**config.mk**
```make
export PLATFORM = asap7
export DESIGN_NAME = imem_loader
export DESIGN_NICKNAME = d
export VERILOG_FILES = /design/src/rtl/imem_loader.sv
export SDC_FILE = /design/constraint.sdc
export NUM_CORES = 1
export LEC_CHECK = 0
export BUFFER_PORTS_ARGS = -buffer_cell BUFx4_ASAP7_75t_R
export CORE_MARGIN = 1
export CORE_UTILIZATION = 38
export CORNER = BC
export CTS_CLUSTER_DIAMETER = 50
export DETAILED_ROUTE_END_ITERATION = 10
export GPL_TIMING_DRIVEN = 1
export RECOVER_POWER = 50
export SETUP_SLACK_MARGIN = 20.0
export SYNTH_ARGS = -nofsm -noshare
export SYNTH_HDL_FRONTEND = slang
export SYNTH_SLANG_ARGS = --single-unit
```
**constraint.sdc**
```tcl
# times in ps, capacitances in fF
create_clock -name i_clk -period 200 [get_ports i_clk]
set_input_delay 40 -clock i_clk [delete_from_list [all_inputs] [get_ports i_clk]]
set_output_delay 40 -clock i_clk [all_outputs]
set_load 1 [all_outputs]
```
**src/rtl/imem_loader.sv**
```systemverilog
// Byte-stream loader for the MIPS pipeline: parses L/R/S/H commands, assembles little-endian
// words into instruction memory and drives the pipeline reset / clock-enable.
module imem_loader #(
   parameter int ADDR_W = 8
) (
   input  logic              i_clk,
   input  logic              i_reset,
   input  logic [7:0]        i_rx_data,
   input  logic              i_rx_valid,
   output logic              o_rx_ready,
   input  logic              i_halt_in,
   output logic              o_imem_we,
   output logic [ADDR_W-1:0] o_imem_addr,
   output logic [31:0]       o_imem_wdata,
   output logic              o_pipe_rst,
   output logic              o_pipe_en,
   output logic              o_busy,
   output logic              o_load_done,
   output logic [15:0]       o_words_loaded,
   output logic              o_cmd_err
);

   typedef enum logic [2:0] {S_IDLE, S_LEN0, S_LEN1, S_WORD, S_DONE} state_t;

   state_t            r_state, w_stateNext;
   logic              r_rxReady, w_rxReadyNext;
   logic              r_we, w_weNext;
   logic [ADDR_W-1:0] r_addr, w_addrNext;
   logic [31:0]       r_wdata, w_wdataNext;
   logic              r_pipeRst, w_pipeRstNext;
   logic              r_pipeEn, w_pipeEnNext;
   logic              r_step, w_stepNext;
   logic              r_busy, w_busyNext;
   logic              r_loadDone, w_loadDoneNext;
   logic [15:0]       r_wordsLoaded, w_wordsLoadedNext;
   logic              r_cmdErr, w_cmdErrNext;
   logic [7:0]        r_lenLo, w_lenLoNext;
   logic [15:0]       r_len, w_lenNext;
   logic [15:0]       r_left, w_leftNext;
   logic [ADDR_W-1:0] r_wordIdx, w_wordIdxNext;
   logic [1:0]        r_byteIdx, w_byteIdxNext;
   logic [23:0]       r_assembly, w_assemblyNext;

   logic              w_accept;
   logic [15:0]       w_lenFull;

   assign w_accept  = i_rx_valid & r_rxReady;
   assign w_lenFull = {i_rx_data, r_lenLo};

   always_ff @(posedge i_clk) begin
      if (i_reset) begin
         r_state       <= S_IDLE;
         r_rxReady     <= 1'b1;
         r_we          <= 1'b0;
         r_addr        <= '0;
         r_wdata       <= '0;
         r_pipeRst     <= 1'b1;
         r_pipeEn      <= 1'b0;
         r_step        <= 1'b0;
         r_busy        <= 1'b0;
         r_loadDone    <= 1'b0;
         r_wordsLoaded <= '0;
         r_cmdErr      <= 1'b0;
         r_lenLo       <= '0;
         r_len         <= '0;
         r_left        <= '0;
         r_wordIdx     <= '0;
         r_byteIdx     <= '0;
         r_assembly    <= '0;
      end else begin
         r_state       <= w_stateNext;
         r_rxReady     <= w_rxReadyNext;
         r_we          <= w_weNext;
         r_addr        <= w_addrNext;
         r_wdata       <= w_wdataNext;
         r_pipeRst     <= w_pipeRstNext;
         r_pipeEn      <= w_pipeEnNext;
         r_step        <= w_stepNext;
         r_busy        <= w_busyNext;
         r_loadDone    <= w_loadDoneNext;
         r_wordsLoaded <= w_wordsLoadedNext;
         r_cmdErr      <= w_cmdErrNext;
         r_lenLo       <= w_lenLoNext;
         r_len         <= w_lenNext;
         r_left        <= w_leftNext;
         r_wordIdx     <= w_wordIdxNext;
         r_byteIdx     <= w_byteIdxNext;
         r_assembly    <= w_assemblyNext;
      end
   end

   // Every output is computed here one cycle ahead and registered above.
   always_comb begin
      w_stateNext       = r_state;
      w_weNext          = 1'b0;
      w_addrNext        = r_addr;
      w_wdataNext       = r_wdata;
      w_pipeRstNext     = r_pipeRst;
      w_pipeEnNext      = r_pipeEn;
      w_stepNext        = 1'b0;
      w_loadDoneNext    = 1'b0;
      w_wordsLoadedNext = r_wordsLoaded;
      w_cmdErrNext      = 1'b0;
      w_lenLoNext       = r_lenLo;
      w_lenNext         = r_len;
      w_leftNext        = r_left;
      w_wordIdxNext     = r_wordIdx;
      w_byteIdxNext     = r_byteIdx;
      w_assemblyNext    = r_assembly;

      case (r_state)
         S_IDLE: begin
            if (r_step) w_pipeEnNext = 1'b0;
            if (w_accept) begin
               case (i_rx_data)
                  8'h4C: begin
                     w_pipeEnNext  = 1'b0;
                     w_pipeRstNext = 1'b1;
                     w_stateNext   = S_LEN0;
                  end
                  8'h52: begin
                     w_pipeRstNext = 1'b0;
                     w_pipeEnNext  = 1'b1;
                  end
                  8'h53: begin
                     w_pipeRstNext = 1'b0;
                     w_pipeEnNext  = 1'b1;
                     w_stepNext    = 1'b1;
                  end
                  8'h48:   w_pipeEnNext = 1'b0;
                  default: w_cmdErrNext = 1'b1;
               endcase
            end
            // A halting pipeline wins over a run/step issued in the same cycle.
            if (i_halt_in) begin
               w_pipeEnNext = 1'b0;
               w_stepNext   = 1'b0;
            end
         end
         S_LEN0: begin
            if (w_accept) begin
               w_lenLoNext = i_rx_data;
               w_stateNext = S_LEN1;
            end
         end
         S_LEN1: begin
            if (w_accept) begin
               w_lenNext = w_lenFull;
               if (w_lenFull == 16'd0) begin
                  w_stateNext       = S_DONE;
                  w_loadDoneNext    = 1'b1;
                  w_wordsLoadedNext = 16'd0;
                  w_pipeRstNext     = 1'b0;
               end else begin
                  w_stateNext   = S_WORD;
                  w_leftNext    = w_lenFull;
                  w_wordIdxNext = '0;
                  w_byteIdxNext = '0;
               end
            end
         end
         S_WORD: begin
            if (w_accept) begin
               w_assemblyNext = {i_rx_data, r_assembly[23:8]};
               w_byteIdxNext  = r_byteIdx + 2'd1;
               if (r_byteIdx == 2'd3) begin
                  w_weNext      = 1'b1;
                  w_addrNext    = r_wordIdx;
                  w_wdataNext   = {i_rx_data, r_assembly};
                  w_wordIdxNext = r_wordIdx + ADDR_W'(1);
                  w_leftNext    = r_left - 16'd1;
                  if (r_left == 16'd1) begin
                     w_stateNext       = S_DONE;
                     w_loadDoneNext    = 1'b1;
                     w_wordsLoadedNext = r_len;
                     w_pipeRstNext     = 1'b0;
                  end
               end
            end
         end
         S_DONE:  w_stateNext = S_IDLE;
         default: w_stateNext = S_IDLE;
      endcase
   end

   assign w_rxReadyNext = (w_stateNext != S_DONE);
   assign w_busyNext    = (w_stateNext != S_IDLE);

   assign o_rx_ready     = r_rxReady;
   assign o_imem_we      = r_we;
   assign o_imem_addr    = r_addr;
   assign o_imem_wdata   = r_wdata;
   assign o_pipe_rst     = r_pipeRst;
   assign o_pipe_en      = r_pipeEn;
   assign o_busy         = r_busy;
   assign o_load_done    = r_loadDone;
   assign o_words_loaded = r_wordsLoaded;
   assign o_cmd_err      = r_cmdErr;

endmodule
```
### After elaboration in Yosys (flattened, before gate mapping)

Cells that the tools add are included.

* input bits: 12
* flip-flop bits (word level): 141
* output and inout port bits: 63

* equality and inequality tests: 18
* multiplexer cells: 50
* reductions and logical operators: 19
* bitwise logic cells: 4
* add/sub/neg operators: 3

Operators by type and width (number)
* 16-bit 2-to-1 mux: 9
* 16-bit one-hot mux with 2 select lines: 2
* 8-bit by 7-bit == test with 1-bit output (second input constant): 4
* 8-bit 2-to-1 mux: 4
* 3-bit 2-to-1 mux: 8
* 1-bit 2-to-1 mux: 17
* 16-bit by 1-bit == test with 1-bit output (second input constant): 1
* 16-bit zero test: 1
* 8-bit one-hot mux with 2 select lines: 1
* 16-bit by 1-bit subtractor with 16-bit output (second input constant): 1
* 2-bit inequality test (second input constant): 7
* 3-bit one-hot mux with 4 select lines: 1
* 8-bit by 1-bit adder with 8-bit output (second input constant): 1
* 8-bit AND reduction: 1
* 4-bit OR reduction: 2
* 3-bit by 2-bit == test with 1-bit output (second input constant): 2
* 2-bit 2-to-1 mux: 3
* 1-bit one-hot mux with 2 select lines: 3
* 2-bit AND reduction: 3
* 6-bit AND reduction: 1
* 3-bit nonzero test: 2
* 3-bit OR reduction: 2
* 5-bit AND reduction: 1
* 2-bit one-hot mux with 2 select lines: 1
* other kinds (13): 16

### Logic depth before layout (Yosys ltp)

Gate-level depths: netlist of run 1.

* depth in word-level cells: 6
* depth in mapped cells: 8

### Least setup slack after synthesis of run 1

OpenSTA, ideal clock, no wires.

* path type: reg2reg
* start: reg r_state[2]
* end: reg r_wordIdx[3]
* slack: -13.4 ps
* path buffers: 1
* data required time: 185.0 ps
* data arrival time: 198.4 ps
* cell stages (with the launch flop): 7
* setup time: 15.0 ps
* cells stage by stage: DFFHQNx1 -> INVx1 -> OR5x1 -> BUFx2 -> OR5x1 -> XOR2x2 -> AND2x2

* cells in the longest elaborated chain, start to end: 3
* elaborated cells between the ends (all ways): 9
* those cells by class: eq/ne: 6; mux: 1; reduce/logical: 2

Ends and longest elaborated chain
* start, declared: RTL line 25 `state_t r_state, w_stateNext;`
* start signal, assigned: RTL line 71 `r_state <= w_stateNext;`
* 3-bit by 2-bit == test with 1-bit output: RTL line 111 `case (r_state)`
* 2-bit inequality test (no line) or 2-bit nonzero test (tied branches)
* 5-bit AND reduction (no line)
* end signal, assigned: RTL line 86 `r_wordIdx <= w_wordIdxNext;`
* end, declared: RTL line 40 `logic [ADDR_W-1:0] r_wordIdx, w_wordIdxNext;`

Parallel ways exist; a longest one is shown, timed or not.
A chain may end at the register's enable or synchronous reset.

### Final worst setup path of run 1

* start: reg r_state[0]
* end: reg r_left[10]

* cells in the longest elaborated chain, start to end: 3
* elaborated cells between the ends (all ways): 9
* those cells by class: eq/ne: 6; mux: 1; reduce/logical: 2

Ends and longest elaborated chain
* 3-bit by 2-bit == test with 1-bit output: RTL line 111
* 2-bit inequality test (no line) or 2-bit nonzero test (tied branches)
* 5-bit AND reduction (no line)
* end signal, assigned: RTL line 85 `r_left <= w_leftNext;`
* end, declared: RTL line 39 `logic [15:0] r_left, w_leftNext;`

Parallel ways exist; a longest one is shown, timed or not.

==> out/results.tsv, run 1 <==
metric	value	unit
routedWlPerCell	2.277	um
period_share	96.52	%
clk_pin_slew	12	ps
ios	75	
synth_area	92.28	sq um
stdcell_count	988	
cts_buffers	17	
clockRootBuffer	BUFx4	
syn_to_final_growth	30.67	%
portBuffers	74	
period_needed	193.0	ps
die_w	17.58	um
grt_max_degree	54	
dr_total_vias	7181	
synth-seq-cells	141	
end_kind	register	
coreArea	239.3	sq um
hold_violations	0	
r2r_start	r_state[0]$_SDFF_PP0_	
pre_cts_slack	-9.547	ps
rows	57	
crit_chain	INVx3, OR5x1, AO21x2, BUFx6f, AO221x1, OA211x2	
synth_warnings	1	
fin_util	50.38	%
final_cell_mix	DFFHQNx1, INVx1, OA211x2	
fin_tns_setup	0	ps
worst_pin_slew	55.17	ps
setup_ws	6.967	ps
cts_num_sinks	141	
grt_pass1_wl	3412	um
synth_nets	712	
cp_top_family	compound AO/OA/AOI/OAI gates	
initial_core_util	38.55	%
routed_wl	2250	um
power_leakage	95.70	nW
grt_pass1_vias	6705	
crit_path_top_delay_cell	DFFHQNx1	
clock_skew	3.606	ps
dieArea	309.2	sq um
viasPerCell	7.268	
gr-total-overflow	0	
path_class	reg2reg	
clock_path_buffers	2	
maxCapViolations	0	
clk_latency	61	ps
dp.cells	918	
syn_area_per_cell	0.1318	sq um
min_path_type	in2reg	
grt_usage	8.719	%
cp_max_fo	6	
final_layout_size_suffix_gt1_share	45.42	%
final_max_slew_viol_count	0	
n_antenna_cell	0	
crit_required	258	ps
max-vdd-ir-drop	9027	uV
synth_seq_area_share	44.56	%
htree_num_levels	4	
drc	0	
worstPathArrival	251	ps
fmax	5180	MHz
rsz0062_at_grt	yes	
max_stage_delay	49	ps
setup_viol	0	
tritoncts	done	
layout.nets	874	
dp_hpwl	1518	um
cp-startpoint	r_state[0]$_SDFF_PP0_	
ys_types	37	
path_buf_inv	2	
die_h	17.58	um
syn_inst	700	
power_density	20770	nW/um^2
drt_first_pass_iters	4	
final_common_cell	DFFHQNx1	
drt_iter0_drc	158	
postRouteAntennaNets	0	
maxSlewHeadroom	82.76	%
hold_start	i_reset	
cp-start-kind	register	
holdWs	10.09	ps
place_congestion	0.5994	
status	complete, no violations	
## area by class of cell
type	instances	area, sq um
Clock buffer	26	6.167
Clock inverter	5	0.9331
Fill cell	1126	118.8
Inverter	111	4.986
Multi-Input combinational cell	391	42.89
Sequential cell	141	41.13
Tap cell	114	3.324
Timing Repair Buffer	200	21.14
## metrics by stage
step / power [mW] / cell area, sq um
2_1_floorplan: 1.141 / 93.46
3_3_place_gp: 1.169 / 107.5
3_5_place_dp: 1.169 / 107.5
4_1_cts: 2.515 / 117.8
5_1_grt: 2.550 / 120.6
6_report: 2.504 / 120.6
## final timing paths
| check | endpoint | slack (ps) | cells after the start |
|---|---|---|---|
| max | r_left[10]$_SDFFE_PP0P_ | 7 | 6 |
| min | r_left[14]$_SDFFE_PP0P_ | 10 | 3 |
| max reg2reg | r_left[10]$_SDFFE_PP0P_ | 7 | 6 |
| min reg2reg | o_words_loaded[7]$_SDFFE_PP0P_ | 34 | 1 |
## report_power, final
| group | internal [mW] | switching [mW] | total [mW] |
|---|---|---|---|
| combinational | 0.0299 | 0.0430 | 0.0730 |
| sequential | 1.06 | 0.000401 | 1.07 |
| clock | 0.902 | 0.464 | 1.37 |
## synth_stat cells
library cell	instances	area share, %
OR2x2	11	1.0
NOR2x1	13	1.2
DFFHQNx1	141	45
NAND2x1	62	5.9
OA211x2	92	12
OR3x1	28	2.7
AND5x1	14	1.8
BUFx6f	2	0.32
AO22x1	1	0.14
AO33x2	1	0.16
NOR3x1	1	0.17
AOI21x1	8	1.0
NAND3x1	1	0.17
XNOR2x2	3	0.52
AO21x1	27	2.6
OR4x1	4	0.44
AO221x1	5	0.79
AND5x2	1	0.32
INVx3	1	0.079
OA31x2	1	0.24
OR5x1	5	0.63
AND2x2	9	0.85
AO32x1	6	0.76
BUFx3	10	0.95
AND3x1	25	2.4
OAI21x1	6	0.76
BUFx12f	1	0.28
INVx2	1	0.063
AND4x1	19	2.1
OAI22x1	20	3.2
BUFx2	44	3.5
INVx1	109	5.2
OA33x2	1	0.16
AOI211x1	5	0.95
OA21x2	18	2.0
XOR2x2	3	0.52
BUFx4f	1	0.13
## what timing repair did
action                                  CTS  global route
gates cloned                              7             4
hold buffers                              2             0
setup buffers                            12            14
gates resized for setup                  30            36
hold endpoints to repair                  3             0
endpoints found under the setup margin  118           113
pin swaps                                 6            31
## cells by family after synthesis
kind of cell,Yosys count,synth area share (%)
DFF,141,44.56
and+or+nand+nor,193,19.64
xor gates and xnor gates,6,1.043
buffers and inverters,169,10.46
AOI/OAI and AO/OA,191,24.30
## routing by layer
layer / track usage (%) / routed length, um / up-vias
M7: 0 / 0 / -
M1: - / - / 2765
M3: 17.94 / 1126 / 466
M2: 19.60 / 855 / 3884
M6: 0 / 0 / 0
M4: 2.823 / 209 / 66
M5: 2.111 / 58 / 0
## state kept, by name (all words and copies together), names as in the netlist
register        cells
o_imem_addr         8
r_byteIdx           2
o_rx_ready          1
r_step              1
r_assembly         24
o_load_done         1
o_cmd_err           1
o_pipe_en           1
o_imem_we           1
r_wordIdx           8
r_state             3
r_left             16
o_imem_wdata       32
r_len              16
o_words_loaded     16
o_busy              1
o_pipe_rst          1
r_lenLo             8
## tightest hold or removal path, delay by kind of cell
kind / cells / cell delay [ps]
AO/OA/AOI/OAI: 1 / 9
buffers and inverters: 2 / 31
Power figures use the tool's default switching activity.
==> inputs of run 2 (changes only) <==
Settings changed: ABC_AREA set to 1, CTS_CLUSTER_DIAMETER 50 to 20.
==> run 2 against run 1 <==
Against the previous run: die area up 4.9%; via count down 5.7%; sequential power about the same; sequential share of layout area down 0.88 points; area after synthesis up 5.5%; worst setup slack better by 1.2 ps; routed wire length down 7.9%; utilization down 0.77 points.
==> out/results.tsv, run 2 <==
metric	value	unit	change
ys_types	33		was 37
period_share	95.91	%	was 96.52%
drt_iter0_drc	90		was 158
period_needed	191.8	ps	was 193.0 ps
largest_reg_flops	32		unchanged
drt_first_pass_iters	2		was 4
ys_top_cells_by_area	DFFHQNx1, OA21x2, INVx1, NOR2x1, AOI21x1		was DFFHQNx1, OA211x2, NAND2x1, INVx1, BUFx2
worst_pin_slew	67.01	ps	was 55.17 ps
highest_layer	M5		unchanged
max-vdd-ir-drop	8779	uV	was 9027 uV
clock_path_buffers	2		unchanged
place_congestion	0.5561		was 0.5994
cp-start-kind	register		unchanged
synth_common_cells	DFFHQNx1, OA21x2, INVx1		was DFFHQNx1, INVx1, OA211x2
cts_num_sinks	141		unchanged
final_layout_size_suffix_gt1_share	45.74	%	was 45.42%
yosys.area.top_type_share	42.23	%	was 44.56%
end_kind	register		unchanged
routed_wl	2073	um	was 2250 um
fin_area	123.8	sq um	was 120.6 sq um
synth-seq-cells	141		unchanged
n_antenna_cell	0		unchanged
wl_m3	988	um	was 1126 um
async_flop_share	0	%	unchanged
initial_core_util	39.03	%	was 38.55%
viasPerCell	6.491		was 7.268
clk_pin_slew	12	ps	about the same
grt_pass1_wl	3194	um	was 3412 um
postRouteAntennaNets	0		unchanged
grt_usage	7.778	%	was 8.719%
crit_required	257	ps	was 258 ps
cts_buffers	17		unchanged
layout.nets	927		was 874
clock_skew	3.921	ps	was 3.606 ps
synth_seq_area_share	42.23	%	was 44.56%
portBuffers	74		unchanged
tritoncts	done		unchanged
crit_path_top_delay_cell	DFFHQNx2		was DFFHQNx1
syn_area_per_cell	0.1284	sq um	was 0.1318 sq um
ys.flop_type	DFFHQNx1		unchanged
htree_num_levels	4		unchanged
min_path_type	in2reg		unchanged
die_w	18.01	um	was 17.58 um
coreArea	249.5	sq um	was 239.3 sq um
grt_pass1_vias	6144		was 6,705
fmax	5213	MHz	was 5180 MHz
dr_wl_m4	131	um	was 209 um
setup_viol	0		unchanged
gr-total-overflow	0		unchanged
clk_latency	62	ps	was 61 ps
syn_to_final_growth	27.10	%	was 30.67%
wl_m2	901	um	was 855 um
dp_hpwl	1482	um	was 1518 um
power_density	18940	nW/um^2	was 20,770 nW/um^2
path_class	reg2reg		unchanged
crit_chain	INVx3, AND3x4, AND3x1, INVx1, BUFx6f, OA21x2		was INVx3, OR5x1, AO21x2, BUFx6f, AO221x1, OA211x2
maxCapViolations	0		unchanged
hold_violations	0		unchanged
die_h	18.01	um	was 17.58 um
rows	58		was 57
cp_max_fo	14		was 6
dpl-instance-area	112.5	sq um	was 107.5 sq um
power_leakage	93.17	nW	was 95.70 nW
dr_total_vias	6770		was 7,181
ios	75		unchanged
drc	0		unchanged
rsz0062_at_grt	yes		unchanged
synth_warnings	1		unchanged
synth_largest_area_cell	DFFHQNx1		unchanged
yosysMostFrequentCell	DFFHQNx1		unchanged
worstPathArrival	248	ps	was 251 ps
syn_inst	758		was 700
max_stage_delay	47	ps	was 49 ps
maxSlewHeadroom	79.06	%	was 82.76%
synth_nets	770		was 712
status	complete, no violations		unchanged
final_common_cell	DFFHQNx1		unchanged
pre_cts_slack	-13.70	ps	was -9.547 ps
synth_area	97.37	sq um	was 92.28 sq um
final_cell_mix	DFFHQNx1, OA21x2, INVx1		was DFFHQNx1, INVx1, OA211x2
dieArea	324.3	sq um	was 309.2 sq um
grt_max_degree	37		was 54
clockRootBuffer	BUFx4		unchanged
final_max_slew_viol_count	0		unchanged
setup_ws	8.171	ps	was 6.967 ps
cts_hold_buffers	0		was 2
routedWlPerCell	1.988	um	was 2.277 um
run 2: cell types whose count changed after synthesis, sizes merged, moves of 22 or more:
cell / delta
OR3: -26
OA211: -84
AOI21: +26
OAI21: +25
NAND3: +22
NOR2: +38
OA21: +119
run 2: critical path: cells and delay by family, from the launching register on:
family	cells	cell delay, ps
buffers and inverters	3	59
AND/OR/NAND/NOR	2	50
AO/OA/AOI/OAI	1	21
flip-flops	1	47
run 2: repair_timing:
action                     4_1_cts  5_1_grt
setup endpoints to repair       80      112
pin swaps                        4       20
setup buffers                   12       12
cloned                           3        2
gates resized for setup         20       24
run 2: cells by family (layout without fill, tap and decap cells):
kind of cell              Yosys count  count (layout)  synth area share [%]
AOI/OAI and AO/OA                 253             253                 27.87
buffers and inverters             175             344                 9.928
DFF                               141             141                 42.23
and+or+nand+nor                   180             180                 18.49
xor gates and xnor gates            9               9                 1.482
run 2: metal layers:
metal / vias up / track usage, %
M3: 275 / 14.96
M5: 0 / 2.198
M4: 49 / 1.849
M1: 2759 / -
M7: - / 0
M6: 0 / 0
M2: 3687 / 19.04
run 2: cell type report:
cell class / count / area (sq um)
Timing Repair Buffer: 181 / 17.96
Multi-Input combinational cell: 442 / 48.80
Clock buffer: 20 / 4.476
Clock inverter: 11 / 1.968
Sequential cell: 141 / 41.13
Fill cell: 1247 / 125.7
Inverter: 132 / 6.036
Tap cell: 116 / 3.383
run 2: path summary, 6_finish.rpt:
kind | startpoint | end | slack [ps] | cells after the start
max | r_state[0]$_SDFF_PP0_ | o_imem_addr[4]$_SDFFE_PP0P_ | 8 | 6
min | i_halt_in | o_pipe_en$_SDFFE_PP0P_ | 14 | 4
max reg2reg | r_state[0]$_SDFF_PP0_ | o_imem_addr[4]$_SDFFE_PP0P_ | 8 | 6
min reg2reg | o_words_loaded[11]$_SDFFE_PP0P_ | o_words_loaded[11]$_SDFFE_PP0P_ | 35 | 1
run 2: stage by stage:
stage	TNS (ps)	hold WS [ps]	utilization (%)	power [mW]	cells
2_1_floorplan	-370.2	34.07	-	1.163	758
3_3_place_gp	-299.1	34.86	45.11	1.198	983
3_5_place_dp	-322.9	35.05	45.11	1.197	983
4_1_cts	0	13.31	48.57	2.357	1029
5_1_grt	0	13.59	49.61	2.390	1043
6_report	0	14.21	49.61	2.344	1043
run 2: power by group:
group	leakage (nW)	internal (mW)	switching [mW]	total, mW
combinational	64.7	0.0452	0.0551	0.100
clock	5.24	0.681	0.497	1.18
sequential	23.2	1.07	0.000780	1.07
==> inputs of run 3 (changes only) <==
Clock period 200 ps to 171 ps, I/O delays scaled along.
==> run 3 against run 2 <==
Against the previous run: the flow now finishes with violations (setup timing); utilization rose by 5.9 points; fmax rose by 1.7%; die area did not move; critical path type unchanged.
==> out/results.tsv, run 3 (synthesized netlist as in run 2, its figures left out) <==
metric	value	unit	change
largest_reg_flops	32		unchanged
crit_required	221	ps	was 257 ps
r2r_slack	-18	ps	was 8 ps
rows	58		unchanged
max-vdd-ir-drop	9600	uV	was 8779 uV
coreArea	249.5	sq um	unchanged
setup_ws	-17.60	ps	was 8.171 ps
status	complete, but fails checks		was complete, no violations
max_stage_delay	47	ps	about the same
reg2reg_depth	8		was 6
power_leakage	116.9	nW	was 93.17 nW
cp_max_fo	6		was 14
final_cell_mix	DFFHQNx1, BUFx3, OA21x2		was DFFHQNx1, OA21x2, INVx1
power_switching	0.6519	mW	was 0.5528 mW
n_antenna_cell	0		unchanged
pre_cts_slack	-25.66	ps	was -13.70 ps
clock_skew	6.706	ps	was 3.921 ps
maxCapViolations	0		unchanged
fmax	5302	MHz	was 5213 MHz
cts_num_sinks	141		unchanged
clock_path_buffers	2		unchanged
min_path_type	in2reg		unchanged
postRouteAntennaNets	0		unchanged
drc	0		unchanged
cts_buffers	17		unchanged
drt_first_pass_iters	5		was 2
maxSlewHeadroom	76.44	%	was 79.06%
clk_pin_slew	12	ps	about the same
final_max_slew_viol_count	0		unchanged
holdWs	8.400	ps	was 14.21 ps
place_congestion	0.5436		was 0.5561
p_seq_share	43.8	%	was 45.5%
clockRootBuffer	BUFx4		unchanged
swShare	22.90	%	was 23.58%
rsz0062_at_grt	yes		unchanged
r2r_end	r_wordIdx[5]$_SDFFE_PP0P_		was o_imem_addr[4]$_SDFFE_PP0P_
initial_core_util	39.03	%	unchanged
min_to	o_imem_wdata[25]$_SDFFE_PP0P_		was o_pipe_en$_SDFFE_PP0P_
r2r_start	r_state[0]$_SDFF_PP0_		unchanged
worst_pin_slew	75.39	ps	was 67.01 ps
holdPathStages	3		was 4
crit_path_top_delay_cell	DFFHQNx2		unchanged
crit_chain	INVx3, AND3x4, AND3x4, AOI21x1, BUFx6f, BUFx12f, OR3x1, AOI21x1		was INVx3, AND3x4, AND3x1, INVx1, BUFx6f, OA21x2
fin_tns_setup	-1075	ps	was 0 ps
die_h	18.01	um	unchanged
grt_pass1_wl	3474	um	was 3194 um
p_int	2.195	mW	was 1.792 mW
violations	setup timing		
fin_area	138.6	sq um	was 123.8 sq um
grt_usage	8.505	%	was 7.778%
end_kind	register		unchanged
die_w	18.01	um	unchanged
grt_pass1_vias	6781		was 6,144
viasPerCell	6.361		was 6.491
drt_iter0_drc	109		was 90
setup_viol	117		was 0
routedWlPerCell	1.960	um	was 1.988 um
nFillCells	1237		was 1,247
dr_total_vias	7264		was 6,770
clock_power_share	51.5	%	was 50.2%
syn_to_final_growth	42.30	%	was 27.10%
hold_violations	0		unchanged
htree_num_levels	4		unchanged
power_frac_comb	4.7	%	was 4.3%
power_density	20550	nW/um^2	was 18,940 nW/um^2
multiInputGateArea	49.60	sq um	was 48.80 sq um
cp-start-kind	register		unchanged
dpl-instance-area	117.2	sq um	was 112.5 sq um
dp_hpwl	1555	um	was 1482 um
period_share	110.3	%	was 95.91%
worstPathArrival	239	ps	was 248 ps
ios	75		unchanged
hold_start	i_rx_data[1]		was i_halt_in
layout.nets	1026		was 927
dieArea	324.3	sq um	unchanged
grt_max_degree	37		unchanged
tritoncts	done		unchanged
path_class	reg2reg		unchanged
fin_util	55.54	%	was 49.61%
portBuffers	74		unchanged
period_needed	188.6	ps	was 191.8 ps
final-seq-area	41.14	sq um	was 41.13 sq um
final_layout_size_suffix_gt1_share	53.51	%	was 45.74%
routed_wl	2238	um	was 2073 um
gr-total-overflow	0		unchanged
clk_latency	65	ps	was 62 ps
## run 3: cell types whose count changed in the layout (fill, tap and decap cells not counted), moves of 7 or more
| cell | before | now |
|---|---|---|
| BUFx4 | 75 | 13 |
| INVx1 | 125 | 111 |
| BUFx4f | 1 | 55 |
| BUFx3 | 83 | 139 |
| BUFx6f | 16 | 58 |
| NOR2x2 | 4 | 11 |
| INVx2 | 3 | 14 |
| BUFx12f | 1 | 10 |
## run 3: area by class of cell
class / count / share of cell area, %
Sequential cell: 141 / 29.70
Inverter: 132 / 4.577
Multi-Input combinational cell: 443 / 35.80
Clock buffer: 22 / 3.630
Clock inverter: 9 / 1.326
Timing Repair inverter: 1 / 0.06314
Timing Repair Buffer: 278 / 22.47
Tap cell: 116 / 2.441
## run 3: stage by stage
stage | power [mW] | cells
detailed placement | 1.410 | 1030
floorplan | 1.362 | 758
global route | 2.904 | 1142
CTS | 2.855 | 1123
finish | 2.847 | 1142
global placement | 1.410 | 1030
## run 3: what timing repair did
| item | in CTS | in global routing |
|---|---|---|
| gates cloned | 12 | 2 |
| setup endpoints to repair | 203 | 203 |
| hold buffers | 0 | 1 |
| resized for setup | 171 | 42 |
| pin swaps | 64 | 26 |
| endpoints found under the hold margin | 0 | 1 |
| setup buffers | 50 | 16 |
## run 3: power by group through the flow
stage / combinational [mW] / clock [mW] / sequential (mW)
CTS: 0.133 / 1.48 / 1.25
global placement: 0.123 / 0 / 1.29
global route: 0.139 / 1.52 / 1.25
finish: 0.134 / 1.47 / 1.25
floorplan: 0.0748 / 0 / 1.29
detailed placement: 0.123 / 0 / 1.29
## run 3: layer usage
layer | global-route usage [%] | wire [um]
M7 | 0 | 0
M6 | 0 | 0
M5 | 2.286 | 52
M4 | 2.188 | 161
M3 | 16.44 | 1064
M2 | 20.69 | 960
## run 3: how the worst max path moves through the flow
stage                                start                         to  slack [ps]
floorplan            r_state[0]$_SDFF_PP0_     r_left[9]$_SDFFE_PP0P_         -45
finish               r_state[0]$_SDFF_PP0_  r_wordIdx[5]$_SDFFE_PP0P_         -18
detailed placement              i_rx_valid  r_wordIdx[1]$_SDFFE_PP0P_         -26
CTS                 r_left[2]$_SDFFE_PP0P_    r_left[13]$_SDFFE_PP0P_         -14
global placement                i_rx_valid  r_wordIdx[5]$_SDFFE_PP0P_         -24
global route         r_state[0]$_SDFF_PP0_  r_wordIdx[4]$_SDFFE_PP0P_         -23
## run 3: worst max-delay path, delay by kind of cell (launching register included)
family / cells / cell delay, ps
flip-flops: 1 / 47
AO/OA/AOI/OAI: 2 / 17
AND/OR/NAND/NOR: 3 / 62
buffers and inverters: 3 / 45
